[src/rtl/fp16_mul_sched_if.sv]
// Requester/consumer bundle for fp16_mul_sched: per-requester operand handshakes
// in, one ordered result stream out.
interface fp16_mul_sched_if #(
    parameter int NREQ = 4,
    parameter int IDW  = (NREQ > 1) ? $clog2(NREQ) : 1
);
    logic [NREQ-1:0]      req_valid;
    logic [NREQ-1:0]      req_ready;
    logic [16*NREQ-1:0]   req_a;
    logic [16*NREQ-1:0]   req_b;
    logic                 rsp_valid;
    logic                 rsp_ready;
    logic [15:0]          rsp_data;
    logic [IDW-1:0]       rsp_id;

    modport master (
        output req_valid, req_a, req_b, rsp_ready,
        input  req_ready, rsp_valid, rsp_data, rsp_id
    );

    modport slave (
        input  req_valid, req_a, req_b, rsp_ready,
        output req_ready, rsp_valid, rsp_data, rsp_id
    );
endinterface

[src/rtl/fp16_mul_sched.sv]
// Round-robin scheduler sharing one external fp16 multiplier among NREQ requesters;
// requester IDs ride a tag pipeline and results land in a credit-protected FWFT FIFO.
module fp16_mul_sched #(
    parameter int NREQ    = 4,
    parameter int MUL_LAT = 2,
    parameter int DEPTH   = 4
) (
    input  logic                 clk,
    input  logic                 rst_n,
    fp16_mul_sched_if.slave      bus,
    output logic [15:0]          mul_a,
    output logic [15:0]          mul_b,
    output logic                 mul_valid,
    input  logic [15:0]          mul_result,
    output logic                 busy
);
    localparam int IDW = (NREQ > 1) ? $clog2(NREQ) : 1;
    localparam int PW  = $clog2(DEPTH);
    localparam int CW  = PW + 1;

    logic [IDW-1:0] rr_ptr;
    logic [IDW-1:0] grant;
    logic [IDW-1:0] cand;
    logic           found;
    logic           can_issue;
    logic           hs;
    logic           wr_en;
    logic           pop;

    logic [CW-1:0]  inflight;
    logic [CW-1:0]  count;
    logic [CW-1:0]  inflight_nxt;
    logic [CW-1:0]  count_nxt;
    logic [PW-1:0]  wr_ptr;
    logic [PW-1:0]  rd_ptr;

    logic [15:0]    a_arr [NREQ];
    logic [15:0]    b_arr [NREQ];

    logic           tag_v  [MUL_LAT+1];
    logic [IDW-1:0] tag_id [MUL_LAT+1];

    logic [IDW+15:0] mem [DEPTH];
    logic [IDW+15:0] head;

    for (genvar i = 0; i < NREQ; i++) begin : g_unpack
        assign a_arr[i] = bus.req_a[16*i +: 16];
        assign b_arr[i] = bus.req_b[16*i +: 16];
    end

    // First valid requester at or after rr_ptr, wrapping modulo NREQ.
    always_comb begin
        grant = '0;
        found = 1'b0;
        cand  = '0;
        for (int unsigned k = 0; k < NREQ; k++) begin
            cand = IDW'((32'(rr_ptr) + k) % NREQ);
            if (!found && bus.req_valid[cand]) begin
                found = 1'b1;
                grant = cand;
            end
        end
    end

    // Credit covers everything not yet popped, so the FIFO can never overflow.
    assign can_issue = ({1'b0, inflight} + {1'b0, count}) < (CW+1)'(DEPTH);
    assign hs        = rst_n & found & can_issue;

    always_comb begin
        bus.req_ready = '0;
        if (hs) begin
            bus.req_ready[grant] = 1'b1;
        end
    end

    assign wr_en         = tag_v[MUL_LAT];
    assign bus.rsp_valid = (count != '0);
    assign pop           = bus.rsp_valid & bus.rsp_ready;
    assign inflight_nxt  = inflight + CW'(hs) - CW'(wr_en);
    assign count_nxt     = count + CW'(wr_en) - CW'(pop);

    always_ff @(posedge clk) begin
        if (!rst_n) begin
            rr_ptr    <= '0;
            mul_a     <= '0;
            mul_b     <= '0;
            mul_valid <= 1'b0;
            inflight  <= '0;
            count     <= '0;
            wr_ptr    <= '0;
            rd_ptr    <= '0;
            busy      <= 1'b0;
            for (int unsigned k = 0; k < MUL_LAT + 1; k++) begin
                tag_v[k]  <= 1'b0;
                tag_id[k] <= '0;
            end
        end else begin
            mul_valid <= hs;
            if (hs) begin
                mul_a  <= a_arr[grant];
                mul_b  <= b_arr[grant];
                rr_ptr <= (grant == IDW'(NREQ - 1)) ? '0 : grant + 1'b1;
            end
            tag_v[0]  <= hs;
            tag_id[0] <= grant;
            for (int unsigned k = 1; k < MUL_LAT + 1; k++) begin
                tag_v[k]  <= tag_v[k-1];
                tag_id[k] <= tag_id[k-1];
            end
            if (wr_en) begin
                wr_ptr <= wr_ptr + 1'b1;
            end
            if (pop) begin
                rd_ptr <= rd_ptr + 1'b1;
            end
            inflight <= inflight_nxt;
            count    <= count_nxt;
            busy     <= (inflight_nxt != '0) || (count_nxt != '0);
        end
    end

    always_ff @(posedge clk) begin
        if (rst_n && wr_en) begin
            mem[wr_ptr] <= {tag_id[MUL_LAT], mul_result};
        end
    end

    // Head is forced to zero when empty so stale entries never show after reset.
    assign head         = mem[rd_ptr];
    assign bus.rsp_data = bus.rsp_valid ? head[15:0] : '0;
    assign bus.rsp_id   = bus.rsp_valid ? head[IDW+15:16] : '0;

    a_no_overflow: assert property (@(posedge clk) disable iff (!rst_n) count <= CW'(DEPTH));
endmodule
[src/flat_wrapper.sv]
// flat-port wrapper written by rule: the top's interface ports become plain ports
module fp16_mul_sched_flat 
#(
    parameter int NREQ    = 4,
    parameter int MUL_LAT = 2,
    parameter int DEPTH   = 4
)
  (clk, rst_n, mul_a, mul_b, mul_valid, mul_result, busy, bus_req_valid, bus_req_a, bus_req_b, bus_rsp_ready, bus_req_ready, bus_rsp_valid, bus_rsp_data, bus_rsp_id);
  fp16_mul_sched_if #(.NREQ(NREQ)) bus_i ();
  input  logic clk;
  input  logic rst_n;
  output logic [15:0] mul_a;
  output logic [15:0] mul_b;
  output logic mul_valid;
  input  logic [15:0] mul_result;
  output logic busy;
  input wire logic [$bits(bus_i.req_valid)-1:0] bus_req_valid;
  input wire logic [$bits(bus_i.req_a)-1:0] bus_req_a;
  input wire logic [$bits(bus_i.req_b)-1:0] bus_req_b;
  input wire logic [$bits(bus_i.rsp_ready)-1:0] bus_rsp_ready;
  output wire logic [$bits(bus_i.req_ready)-1:0] bus_req_ready;
  output wire logic [$bits(bus_i.rsp_valid)-1:0] bus_rsp_valid;
  output wire logic [$bits(bus_i.rsp_data)-1:0] bus_rsp_data;
  output wire logic [$bits(bus_i.rsp_id)-1:0] bus_rsp_id;
  assign bus_i.req_valid = bus_req_valid;
  assign bus_i.req_a = bus_req_a;
  assign bus_i.req_b = bus_req_b;
  assign bus_i.rsp_ready = bus_rsp_ready;
  assign bus_req_ready = bus_i.req_ready;
  assign bus_rsp_valid = bus_i.rsp_valid;
  assign bus_rsp_data = bus_i.rsp_data;
  assign bus_rsp_id = bus_i.rsp_id;
  fp16_mul_sched #(.NREQ(NREQ), .MUL_LAT(MUL_LAT), .DEPTH(DEPTH)) u_core (.clk(clk), .rst_n(rst_n), .bus(bus_i), .mul_a(mul_a), .mul_b(mul_b), .mul_valid(mul_valid), .mul_result(mul_result), .busy(busy));
endmodule
[config.mk]
export PLATFORM = ihp-sg13g2
export DESIGN_NAME = fp16_mul_sched_flat
export DESIGN_NICKNAME = d
export VERILOG_FILES = /design/src/rtl/fp16_mul_sched_if.sv /design/src/rtl/fp16_mul_sched.sv /design/src/flat_wrapper.sv
export SDC_FILE = /design/constraint.sdc
export NUM_CORES = 1
export LEC_CHECK = 0
export ABC_AREA = 1
export BUFFER_PORTS_ARGS = -buffer_cell sg13g2_buf_4
export CAP_MARGIN = 20
export CORE_ASPECT_RATIO = 1.25
export CORE_MARGIN = 20
export CORE_UTILIZATION = 49
export DETAILED_ROUTE_END_ITERATION = 10
export PLACE_DENSITY_LB_ADDON = 0.15
export REMOVE_ABC_BUFFERS = 1
export SLEW_MARGIN = 20
export SYNTH_ARGS = -nofsm -noshare
export SYNTH_HDL_FRONTEND = slang
export SYNTH_SLANG_ARGS = --single-unit
[constraint.sdc]
create_clock -name clk -period 3.4 [get_ports clk]
set_input_delay 0.51 -clock clk [delete_from_list [all_inputs] [get_ports clk]]
set_output_delay 0.51 -clock clk [all_outputs]
set_load 0.02 [all_outputs]
[ihp-sg13g2_excerpts/config.mk]
# From ihp-sg13g2/config.mk (excerpt)
# The design's config.mk overrides what is set with ?=.
export DONT_USE_CELLS += \
sg13g2_lgcp_1 \
sg13g2_sighold \
sg13g2_slgcp_1 \
sg13g2_dfrbp_2
export IO_PLACER_V ?= Metal2
export IO_PLACER_H ?= Metal3
export MIN_ROUTING_LAYER    ?= Metal2
export MAX_ROUTING_LAYER    ?= Metal5
[ihp-sg13g2_excerpts/tech.lef]
# From ihp-sg13g2/lef/sg13g2_tech.lef (excerpt)
LAYER Metal1
  TYPE ROUTING ;
  DIRECTION HORIZONTAL ;
  PITCH 0.42 ;
  WIDTH 0.16 ;
END Metal1
LAYER Metal2
  TYPE ROUTING ;
  DIRECTION VERTICAL ;
  PITCH 0.48 ;
  WIDTH 0.20 ;
END Metal2
LAYER Metal3
  TYPE ROUTING ;
  DIRECTION HORIZONTAL ;
  PITCH 0.42 ;
  WIDTH 0.20 ;
END Metal3
LAYER Metal4
  TYPE ROUTING ;
  DIRECTION VERTICAL ;
  PITCH 0.48 ;
  WIDTH 0.20 ;
END Metal4
LAYER Metal5
  TYPE ROUTING ;
  DIRECTION HORIZONTAL ;
  PITCH 0.42 ;
  WIDTH 0.20 ;
END Metal5
# From ihp-sg13g2/lef/sg13g2_stdcell.lef (excerpt)
SITE CoreSite
  CLASS CORE ;
  SIZE 0.48 BY 3.78 ;
END CoreSite
[ihp-sg13g2_excerpts/setRC.tcl]
# From ihp-sg13g2/setRC.tcl (excerpt)
# Resistance in kohm and capacitance in pF, per um of wire. Final timing uses extracted values instead.
set_layer_rc -layer Metal2 -resistance 2.53519E-03 -capacitance 1.69121E-04
set_layer_rc -layer Metal3 -resistance 1.54329E-03 -capacitance 1.82832E-04
set_layer_rc -layer Metal4 -resistance 6.31424E-04 -capacitance 1.66454E-04
set_layer_rc -layer Metal5 -resistance 6.84051E-04 -capacitance 8.57431E-05
set_wire_rc -signal -resistance 2.07259E-03 -capacitance 1.73072E-04
set_wire_rc -clock -resistance 2.48603E-03 -capacitance 1.44812E-04
[ihp-sg13g2_excerpts/cells.lib]
/* An excerpt, not the whole library; the values are those that the flow read. It holds, for a
   selection of cell families, the type with the most total area after synthesis. Some cells of the
   worst setup path after layout are included. Some of that path's arcs have their delay table, with
   only the index points near the path's slews and loads. The other tables are samples, cut to their
   first index points. Other cells, attributes and tables are omitted. */
/* ihp-sg13g2/lib/sg13g2_stdcell_typ_1p20V_25C.lib */
library (sg13g2_stdcell_typ_1p20V_25C) {
  delay_model : table_lookup;
  capacitive_load_unit (1,pf);
  leakage_power_unit : "1pW";
  time_unit : "1ns";
  voltage_unit : "1V";
  nom_temperature : 25;
  nom_voltage : 1.2;
  operating_conditions (sg13g2_stdcell_typ_1p20V_25C) {
    process : 1;
    temperature : 25;
    voltage : 1.2;
  }
  lu_table_template (TIMING_DELAY_7x7ds1) {
    variable_1 : input_net_transition;
    variable_2 : total_output_net_capacitance;
  }
  power_lut_template (passive_POWER_7x1ds1) {
    variable_1 : input_transition_time;
  }
  cell (sg13g2_dfrbpq_1) {
    area : 48.9888;
    cell_leakage_power : 510.516;
    pin (Q) {
      direction : "output";
      function : "IQ";
      timing () {
        related_pin : "CLK";
        timing_sense : non_unate;
        timing_type : rising_edge;
        cell_rise (TIMING_DELAY_7x7ds1) {
          index_1 ("0.0186, 0.0966, 0.174");
          index_2 ("0.001, 0.0234, 0.039");
          values ( \
            "0.156312, 0.221556, 0.264872", \
            "0.193883, 0.259702, 0.303134", \
            "0.219552, 0.28525, 0.328671" \
          );
        }
      }
    }
    pin (CLK) {
      direction : "input";
      capacitance : 0.00276968;
      rise_capacitance : 0.00296935;
      fall_capacitance : 0.00253673;
      internal_power () {
        rise_power (passive_POWER_7x1ds1) {
          index_1 ("0.0186, 0.0966");
          values ( \
            "0.0110468, 0.0106605" \
          );
        }
      }
    }
    pin (D) {
      direction : "input";
      capacitance : 0.00141962;
      rise_capacitance : 0.00140953;
      fall_capacitance : 0.00142972;
    }
    pin (RESET_B) {
      direction : "input";
      capacitance : 0.00508666;
      rise_capacitance : 0.00509659;
      fall_capacitance : 0.00507838;
    }
    ff (IQ,IQN) {
      clear : "RESET_B'";
      clocked_on : "CLK";
      next_state : "D";
    }
  }
  cell (sg13g2_inv_1) {
    area : 5.4432;
    pin (Y) {
      direction : "output";
      function : "!(A)";
      timing () {
        related_pin : "A";
        timing_sense : negative_unate;
        timing_type : combinational;
        cell_fall (TIMING_DELAY_7x7ds1) {
          index_1 ("0.0186, 0.0966");
          index_2 ("0.001, 0.0234, 0.039");
          values ( \
            "0.0198838, 0.0721482, 0.106608", \
            "0.0396842, 0.11785, 0.155482" \
          );
        }
      }
    }
    pin (A) {
      direction : "input";
      capacitance : 0.00286745;
      rise_capacitance : 0.0029192;
      fall_capacitance : 0.00281571;
    }
  }
  cell (sg13g2_nand2_1) {
    area : 7.2576;
    pin (Y) {
      direction : "output";
      function : "!(A*B)";
      timing () {
        related_pin : "A";
        timing_sense : negative_unate;
        timing_type : combinational;
        cell_fall (TIMING_DELAY_7x7ds1) {
          index_1 ("0.0186, 0.0966, 0.174, 0.3294");
          index_2 ("0.001, 0.0234");
          values ( \
            "0.0301493, 0.124142", \
            "0.0529312, 0.165599", \
            "0.0657727, 0.201198", \
            "0.083334, 0.257155" \
          );
        }
      }
    }
    pin (A) {
      direction : "input";
      capacitance : 0.00288593;
      rise_capacitance : 0.00292764;
      fall_capacitance : 0.00284422;
    }
    pin (B) {
      direction : "input";
      capacitance : 0.00297812;
      rise_capacitance : 0.00309603;
      fall_capacitance : 0.0028602;
    }
  }
  cell (sg13g2_nand3_1) {
    area : 9.072;
    cell_leakage_power : 87.1848;
    pin (Y) {
      direction : "output";
      function : "!(A*B*C)";
    }
    pin (A) {
      direction : "input";
      capacitance : 0.00287977;
      rise_capacitance : 0.00291574;
      fall_capacitance : 0.0028438;
    }
    pin (B) {
      direction : "input";
      capacitance : 0.00300949;
      rise_capacitance : 0.00311491;
      fall_capacitance : 0.00290407;
    }
    pin (C) {
      direction : "input";
      capacitance : 0.00297917;
      rise_capacitance : 0.00310025;
      fall_capacitance : 0.00285809;
    }
  }
  cell (sg13g2_nor2_2) {
    area : 10.8864;
    pin (Y) {
      direction : "output";
      function : "!(A+B)";
      timing () {
        related_pin : "B";
        timing_sense : negative_unate;
        timing_type : combinational;
        cell_fall (TIMING_DELAY_7x7ds1) {
          index_1 ("0.0186, 0.0966");
          index_2 ("0.001, 0.0234");
          values ( \
            "0.0197571, 0.0476104", \
            "0.0386333, 0.0870498" \
          );
        }
      }
    }
    pin (A) {
      direction : "input";
      capacitance : 0.00580332;
      rise_capacitance : 0.0057576;
      fall_capacitance : 0.00584904;
    }
    pin (B) {
      direction : "input";
      capacitance : 0.00560432;
      rise_capacitance : 0.00575112;
      fall_capacitance : 0.00545751;
    }
  }
  cell (sg13g2_o21ai_1) {
    area : 9.072;
    cell_leakage_power : 126.64;
    pin (Y) {
      direction : "output";
      function : "!((A1+A2)*B1)";
    }
    pin (A1) {
      direction : "input";
      capacitance : 0.00337155;
      rise_capacitance : 0.00346418;
      fall_capacitance : 0.00327892;
    }
    pin (A2) {
      direction : "input";
      capacitance : 0.0033406;
      rise_capacitance : 0.00352754;
      fall_capacitance : 0.00315366;
    }
    pin (B1) {
      direction : "input";
      capacitance : 0.00320963;
      rise_capacitance : 0.00329962;
      fall_capacitance : 0.00311964;
    }
  }
}
* Cells and area after synthesis, for the excerpt's cell types
** Instances and area
- dfrbpq_1 :: number 128, area of all instances 6270.6 sq um
- nand3_1 :: number 124, area of all instances 1124.9 sq um
- nand2_1 :: number 124, area of all instances 899.9 sq um
- o21ai_1 :: number 99, area of all instances 898.1 sq um
- inv_1 :: number 76, area of all instances 413.7 sq um
- nor2_2 :: number 8, area of all instances 87.1 sq um
- types not in the excerpt (17) :: number 358, area of all instances 3349.4 sq um
- all cells :: number 917, area of all instances 13043.7 sq um

* Slew, load and delay along the final worst setup path
With extracted wires. A load is pins plus wire; the timer also models wire resistance, so a delay can differ from the table's value at that load.
** Start of the path
- Kind :: reg2out
- Launch clock arrival :: 0.3623 ns
** Arcs
- dfrbpq_1 :: arc CLK->Q, edge in and out rise->rise, input wire delay 0.0000 ns, input slew 0.0231 ns, output load 0.0288 pF, arc delay 0.2387 ns, output arrival 0.6010 ns
- buf_1 :: arc A->X, edge in and out rise->rise, input wire delay 0.0000 ns, input slew 0.1225 ns, output load 0.0448 pF, arc delay 0.2159 ns, output arrival 0.8169 ns
- inv_4 :: arc A->Y, edge in and out rise->fall, input wire delay 0.0005 ns, input slew 0.1874 ns, output load 0.0272 pF, arc delay 0.0732 ns, output arrival 0.8906 ns
- nor2_1 :: arc B->Y, edge in and out fall->rise, input wire delay 0.0001 ns, input slew 0.0527 ns, output load 0.0063 pF, arc delay 0.0783 ns, output arrival 0.9690 ns
- nor2_2 :: arc B->Y, edge in and out rise->fall, input wire delay 0.0000 ns, input slew 0.0733 ns, output load 0.0167 pF, arc delay 0.0624 ns, output arrival 1.0315 ns
- nor2_2 :: arc A->Y, edge in and out fall->rise, input wire delay 0.0002 ns, input slew 0.0478 ns, output load 0.0094 pF, arc delay 0.0741 ns, output arrival 1.1058 ns
- inv_1 :: arc A->Y, edge in and out rise->fall, input wire delay 0.0001 ns, input slew 0.0628 ns, output load 0.0113 pF, arc delay 0.0618 ns, output arrival 1.1677 ns
- nand2_1 :: arc B->Y, edge in and out fall->rise, input wire delay 0.0000 ns, input slew 0.0481 ns, output load 0.0033 pF, arc delay 0.0435 ns, output arrival 1.2112 ns
- nand3_1 :: arc A->Y, edge in and out rise->fall, input wire delay 0.0000 ns, input slew 0.0322 ns, output load 0.0086 pF, arc delay 0.0950 ns, output arrival 1.3062 ns
- nand2_1 :: arc B->Y, edge in and out fall->rise, input wire delay 0.0001 ns, input slew 0.1001 ns, output load 0.0238 pF, arc delay 0.1359 ns, output arrival 1.4421 ns
- buf_1 :: arc A->X, edge in and out rise->rise, input wire delay 0.0006 ns, input slew 0.1142 ns, output load 0.0359 pF, arc delay 0.1888 ns, output arrival 1.6315 ns
- nand2_1 :: arc A->Y, edge in and out rise->fall, input wire delay 0.0001 ns, input slew 0.1521 ns, output load 0.0136 pF, arc delay 0.1346 ns, output arrival 1.7662 ns
- nor2_1 :: arc B->Y, edge in and out fall->rise, input wire delay 0.0001 ns, input slew 0.1086 ns, output load 0.0159 pF, arc delay 0.1585 ns, output arrival 1.9249 ns
- buf_4 :: arc A->X, edge in and out rise->rise, input wire delay 0.0001 ns, input slew 0.1631 ns, output load 0.0308 pF, arc delay 0.1629 ns, output arrival 2.0879 ns
** End of the path
- Data arrival time :: 2.0888 ns
- Required time :: 2.8900 ns
- Slack :: 0.8012 ns

==> flow_summary.json <==
{
  "ant_nets": 0,
  "min_path_type": "reg2reg",
  "synth_comb_area_leader": "simple AND/OR/NAND/NOR gates",
  "crit_required_ns": 2.89,
  "cpMostUsedCell": "nand2_1",
  "clk_path_buf_depth": 3,
  "clkSinkCount": 128,
  "grt_use_total_pct": 9.74,
  "setup.worst_path.class": "reg2out",
  "die_area_sq_mm": 0.0414,
  "drtIter0Drc": 227,
  "synth_top_area_cell": "dfrbpq_1",
  "num_antenna_cells": 0,
  "cts_resized": 0,
  "root_buffer": "buf_8",
  "ys_ff_latch": 128,
  "ios": 208,
  "nNetsFinal": 1478,
  "vias": 6960,
  "slew_headroom_pct": 77.3,
  "rsz0062_at_grt": "false",
  "crit_fanout": 8,
  "fp-row-count": 47,
  "ir_drop_mv": 12.8,
  "clkLatencyLatePin_ns": 0.37,
  "ys_seq_area_share_pct": 48.1,
  "hold_buffers": 0,
  "gp_congestion": 0.638,
  "worst_r2r_endpoint": "u_core.mul_a[11]$_SDFFE_PN0P_",
  "drc": 0,
  "drive_gt1_share_pct": 21.2,
  "seq_area_sq_mm": 0.00627,
  "hpwl_mm": 23.5,
  "synthMuxAreaShare_pct": 0,
  "first_global_vias": 7196,
  "fmax_ghz": 0.385,
  "area_growth_pct": 41.0,
  "cts_tree": "built",
  "pre_cts_ws_ns": 1.03,
  "die_h_um": 222,
  "synth_compound_area_share_pct": 13.4,
  "synth_top_cell_area_share_pct": 48.1,
  "grt_max_degree": 17,
  "fin_ws_ns": 0.801,
  "maxUsedRoutingLayer": "Metal5",
  "worstMarginPinSlew_ns": 0.569,
  "syn_area_sq_mm": 0.0130,
  "r2r_slack_ns": 1.07,
  "whs_ns": 0.251,
  "drt-metal2-wl_mm": 14.8,
  "port_buffers": 207,
  "r2r_start": "u_core.rr_ptr[0]$_SDFFE_PN0P_",
  "holdPathStages": 2,
  "critPathTopFamily": "simple AND/OR/NAND/NOR gates",
  "antenna_found_initial": 0,
  "setup_viol": 0,
  "start_kind": "register",
  "syn_inst": 917,
  "ys_types": 23,
  "htreeDepth": 5,
  "status": "finished with violations",
  "path_clk_slew_ns": 0.02,
  "p_leak_uw": 0.610,
  "crit_arrival_ns": 2.09,
  "reg2reg_depth": 18,
  "routed_wl_mm": 29.6,
  "crit_path_max_incr_delay_ns": 0.24,
  "syn_avg_cell_area_sq_um": 14.2,
  "skew_ns": 0.00848,
  "synth_xor_area_share_pct": 1.00,
  "grt_first_pass_wirelength_mm": 46.1,
  "synth_simple_gate_area_share_pct": 28.8,
  "crit_path_end_kind": "output port",
  "hold_viol_final": 0,
  "slowest_stage": "dfrbpq_1",
  "fillers": 1223,
  "cts_buffers": 49,
  "synth_warnings": 3,
  "cellPowerDensity_mw_per_mm2": 406,
  "first_pass_iters": 4,
  "overflow": 0,
  "yosys-top-cells-area": "dfrbpq_1, nand3_1, nand2_1",
  "min_from": "u_core.tag_id[0][3]$_SDFF_PN0_",
  "fin_tns_setup_ns": 0,
  "min_period_ns": 2.60,
  "total_power_uw": 7470,
  "maxCapViolations": 0,
  "taps": 0,
  "viasPerCell": 5.25,
  "cts_setup_buffers": 0,
  "multi_input_area_sq_mm": 0.00563,
  "wl_metal4_um": 519,
  "initial_core_util_pct": 50.5,
  "drv_fanout": 1,
  "violations": "fanout limit",
  "period_share_pct": 76.4,
  "crit_buf_inv": 5,
  "hold_end": "u_core.tag_id[0][5]$_SDFF_PN0_",
  "avgRoutedWirePerCell_um": 22.4,
  "cp_cell_sequence": "buf_1, inv_4, nor2_1, nor2_2, nor2_2, inv_1, nand2_1, nand3_1, nand2_1, buf_1, nand2_1, nor2_1, buf_4",
  "core_area_sq_mm": 0.0258,
  "slew_viol_final": 0,
  "die_w_um": 186,
  "wl_metal3_mm": 14.3
}
==> per-stage QoR <==
stage / cells / instance area (sq um) / util (%)
floorplan: 982 / 13300 / -
global route: 1325 / 18400 / 71.2
finish: 1325 / 18400 / 71.2
CTS: 1325 / 18400 / 71.2
global placement: 1276 / 16900 / 65.4
detailed placement: 1276 / 16900 / 65.4
==> worst max path at each step <==
stage | cells after the start | endpoint | startpoint | slack (ns)
finish | 13 | bus_req_ready[2] | u_core.rr_ptr[0]$_SDFFE_PN0P_ | 0.80
global route | 13 | bus_req_ready[2] | u_core.rr_ptr[0]$_SDFFE_PN0P_ | 0.63
CTS | 13 | bus_req_ready[2] | u_core.rr_ptr[0]$_SDFFE_PN0P_ | 0.83
detailed placement | 19 | u_core.mul_b[10]$_SDFFE_PN0P_ | bus_req_valid[2] | 1.03
global placement | 18 | u_core.mul_b[14]$_SDFFE_PN0P_ | bus_req_valid[2] | 1.12
floorplan | 10 | bus_req_ready[2] | bus_req_valid[2] | 0.48
==> cells in the mapped netlist <==
cell	instances
buf_4	2
nor2_2	8
nand2_2	13
buf_1	40
buf_16	1
inv_1	76
a21oi_2	2
xor2_1	2
nand2_1	124
nor2b_1	59
a21oi_1	90
nand3_1	124
xnor2_1	7
nand3b_1	1
nand2b_1	38
nor2_1	74
o21ai_1	99
nor3_1	8
buf_8	12
dfrbpq_1	128
tiehi	1
inv_4	1
buf_2	7
==> worst min-delay path, stage by stage (launching register included) <==
cell      delay (ns)
dfrbpq_1        0.16
nand2_1         0.03
inv_1           0.02
==> where the power goes <==
part	total (uW)	switching [uW]	internal, uW
logic	2850	1700	1150
registers	2670	140	2530
clock network	1940	549	1390
total	7470	2390	5080
==> flip-flops by register name (all words and copies together), names as in the netlist, named ones only <==
| signal | cells |
|---|---|
| u_core.rr_ptr | 2 |
| u_core.rd_ptr | 2 |
| u_core.mul_a | 16 |
| u_core.tag_v | 3 |
| u_core.tag_id | 6 |
| u_core.inflight | 3 |
| u_core.mem | 72 |
| u_core.busy | 1 |
| u_core.mul_b | 16 |
| u_core.wr_ptr | 2 |
| u_core.count | 3 |
==> cell usage in the layout (no fill, tap or decap), drive strengths merged <==
cell / count
nand3: 124
nor2: 82
nand2b: 38
tiehi: 128
buf: 343
nor2b: 59
nand3b: 1
xor2: 2
nand2: 137
o21ai: 99
inv: 77
dfrbpq: 128
xnor2: 7
nor3: 8
a21oi: 92
==> layout make-up <==
| type | instances | area share, % |
|---|---|---|
| clock buffer | 49 | 8.18 |
| inverter | 77 | 2.31 |
| multi-input combinational | 649 | 30.6 |
| sequential | 128 | 34.1 |
| tie | 128 | 5.05 |
| timing repair buffer | 294 | 19.8 |
==> kinds of logic (layout without fill, tap and decap cells) <==
logic type | Yosys count | in the layout
DFF | 128 | 128
other | 1 | 128
and+or+nand+nor | 449 | 449
AOI/OAI and AO/OA | 191 | 191
buffers and inverters | 139 | 420
xor gates and xnor gates | 9 | 9
==> metal layers <==
layer,GRT usage (%),up-vias
Metal2,22.8,3063
Metal4,0.0436,2
Metal5,0,-
Metal1,-,3781
Metal3,16.7,114
(Power assumes the default switching activity.)
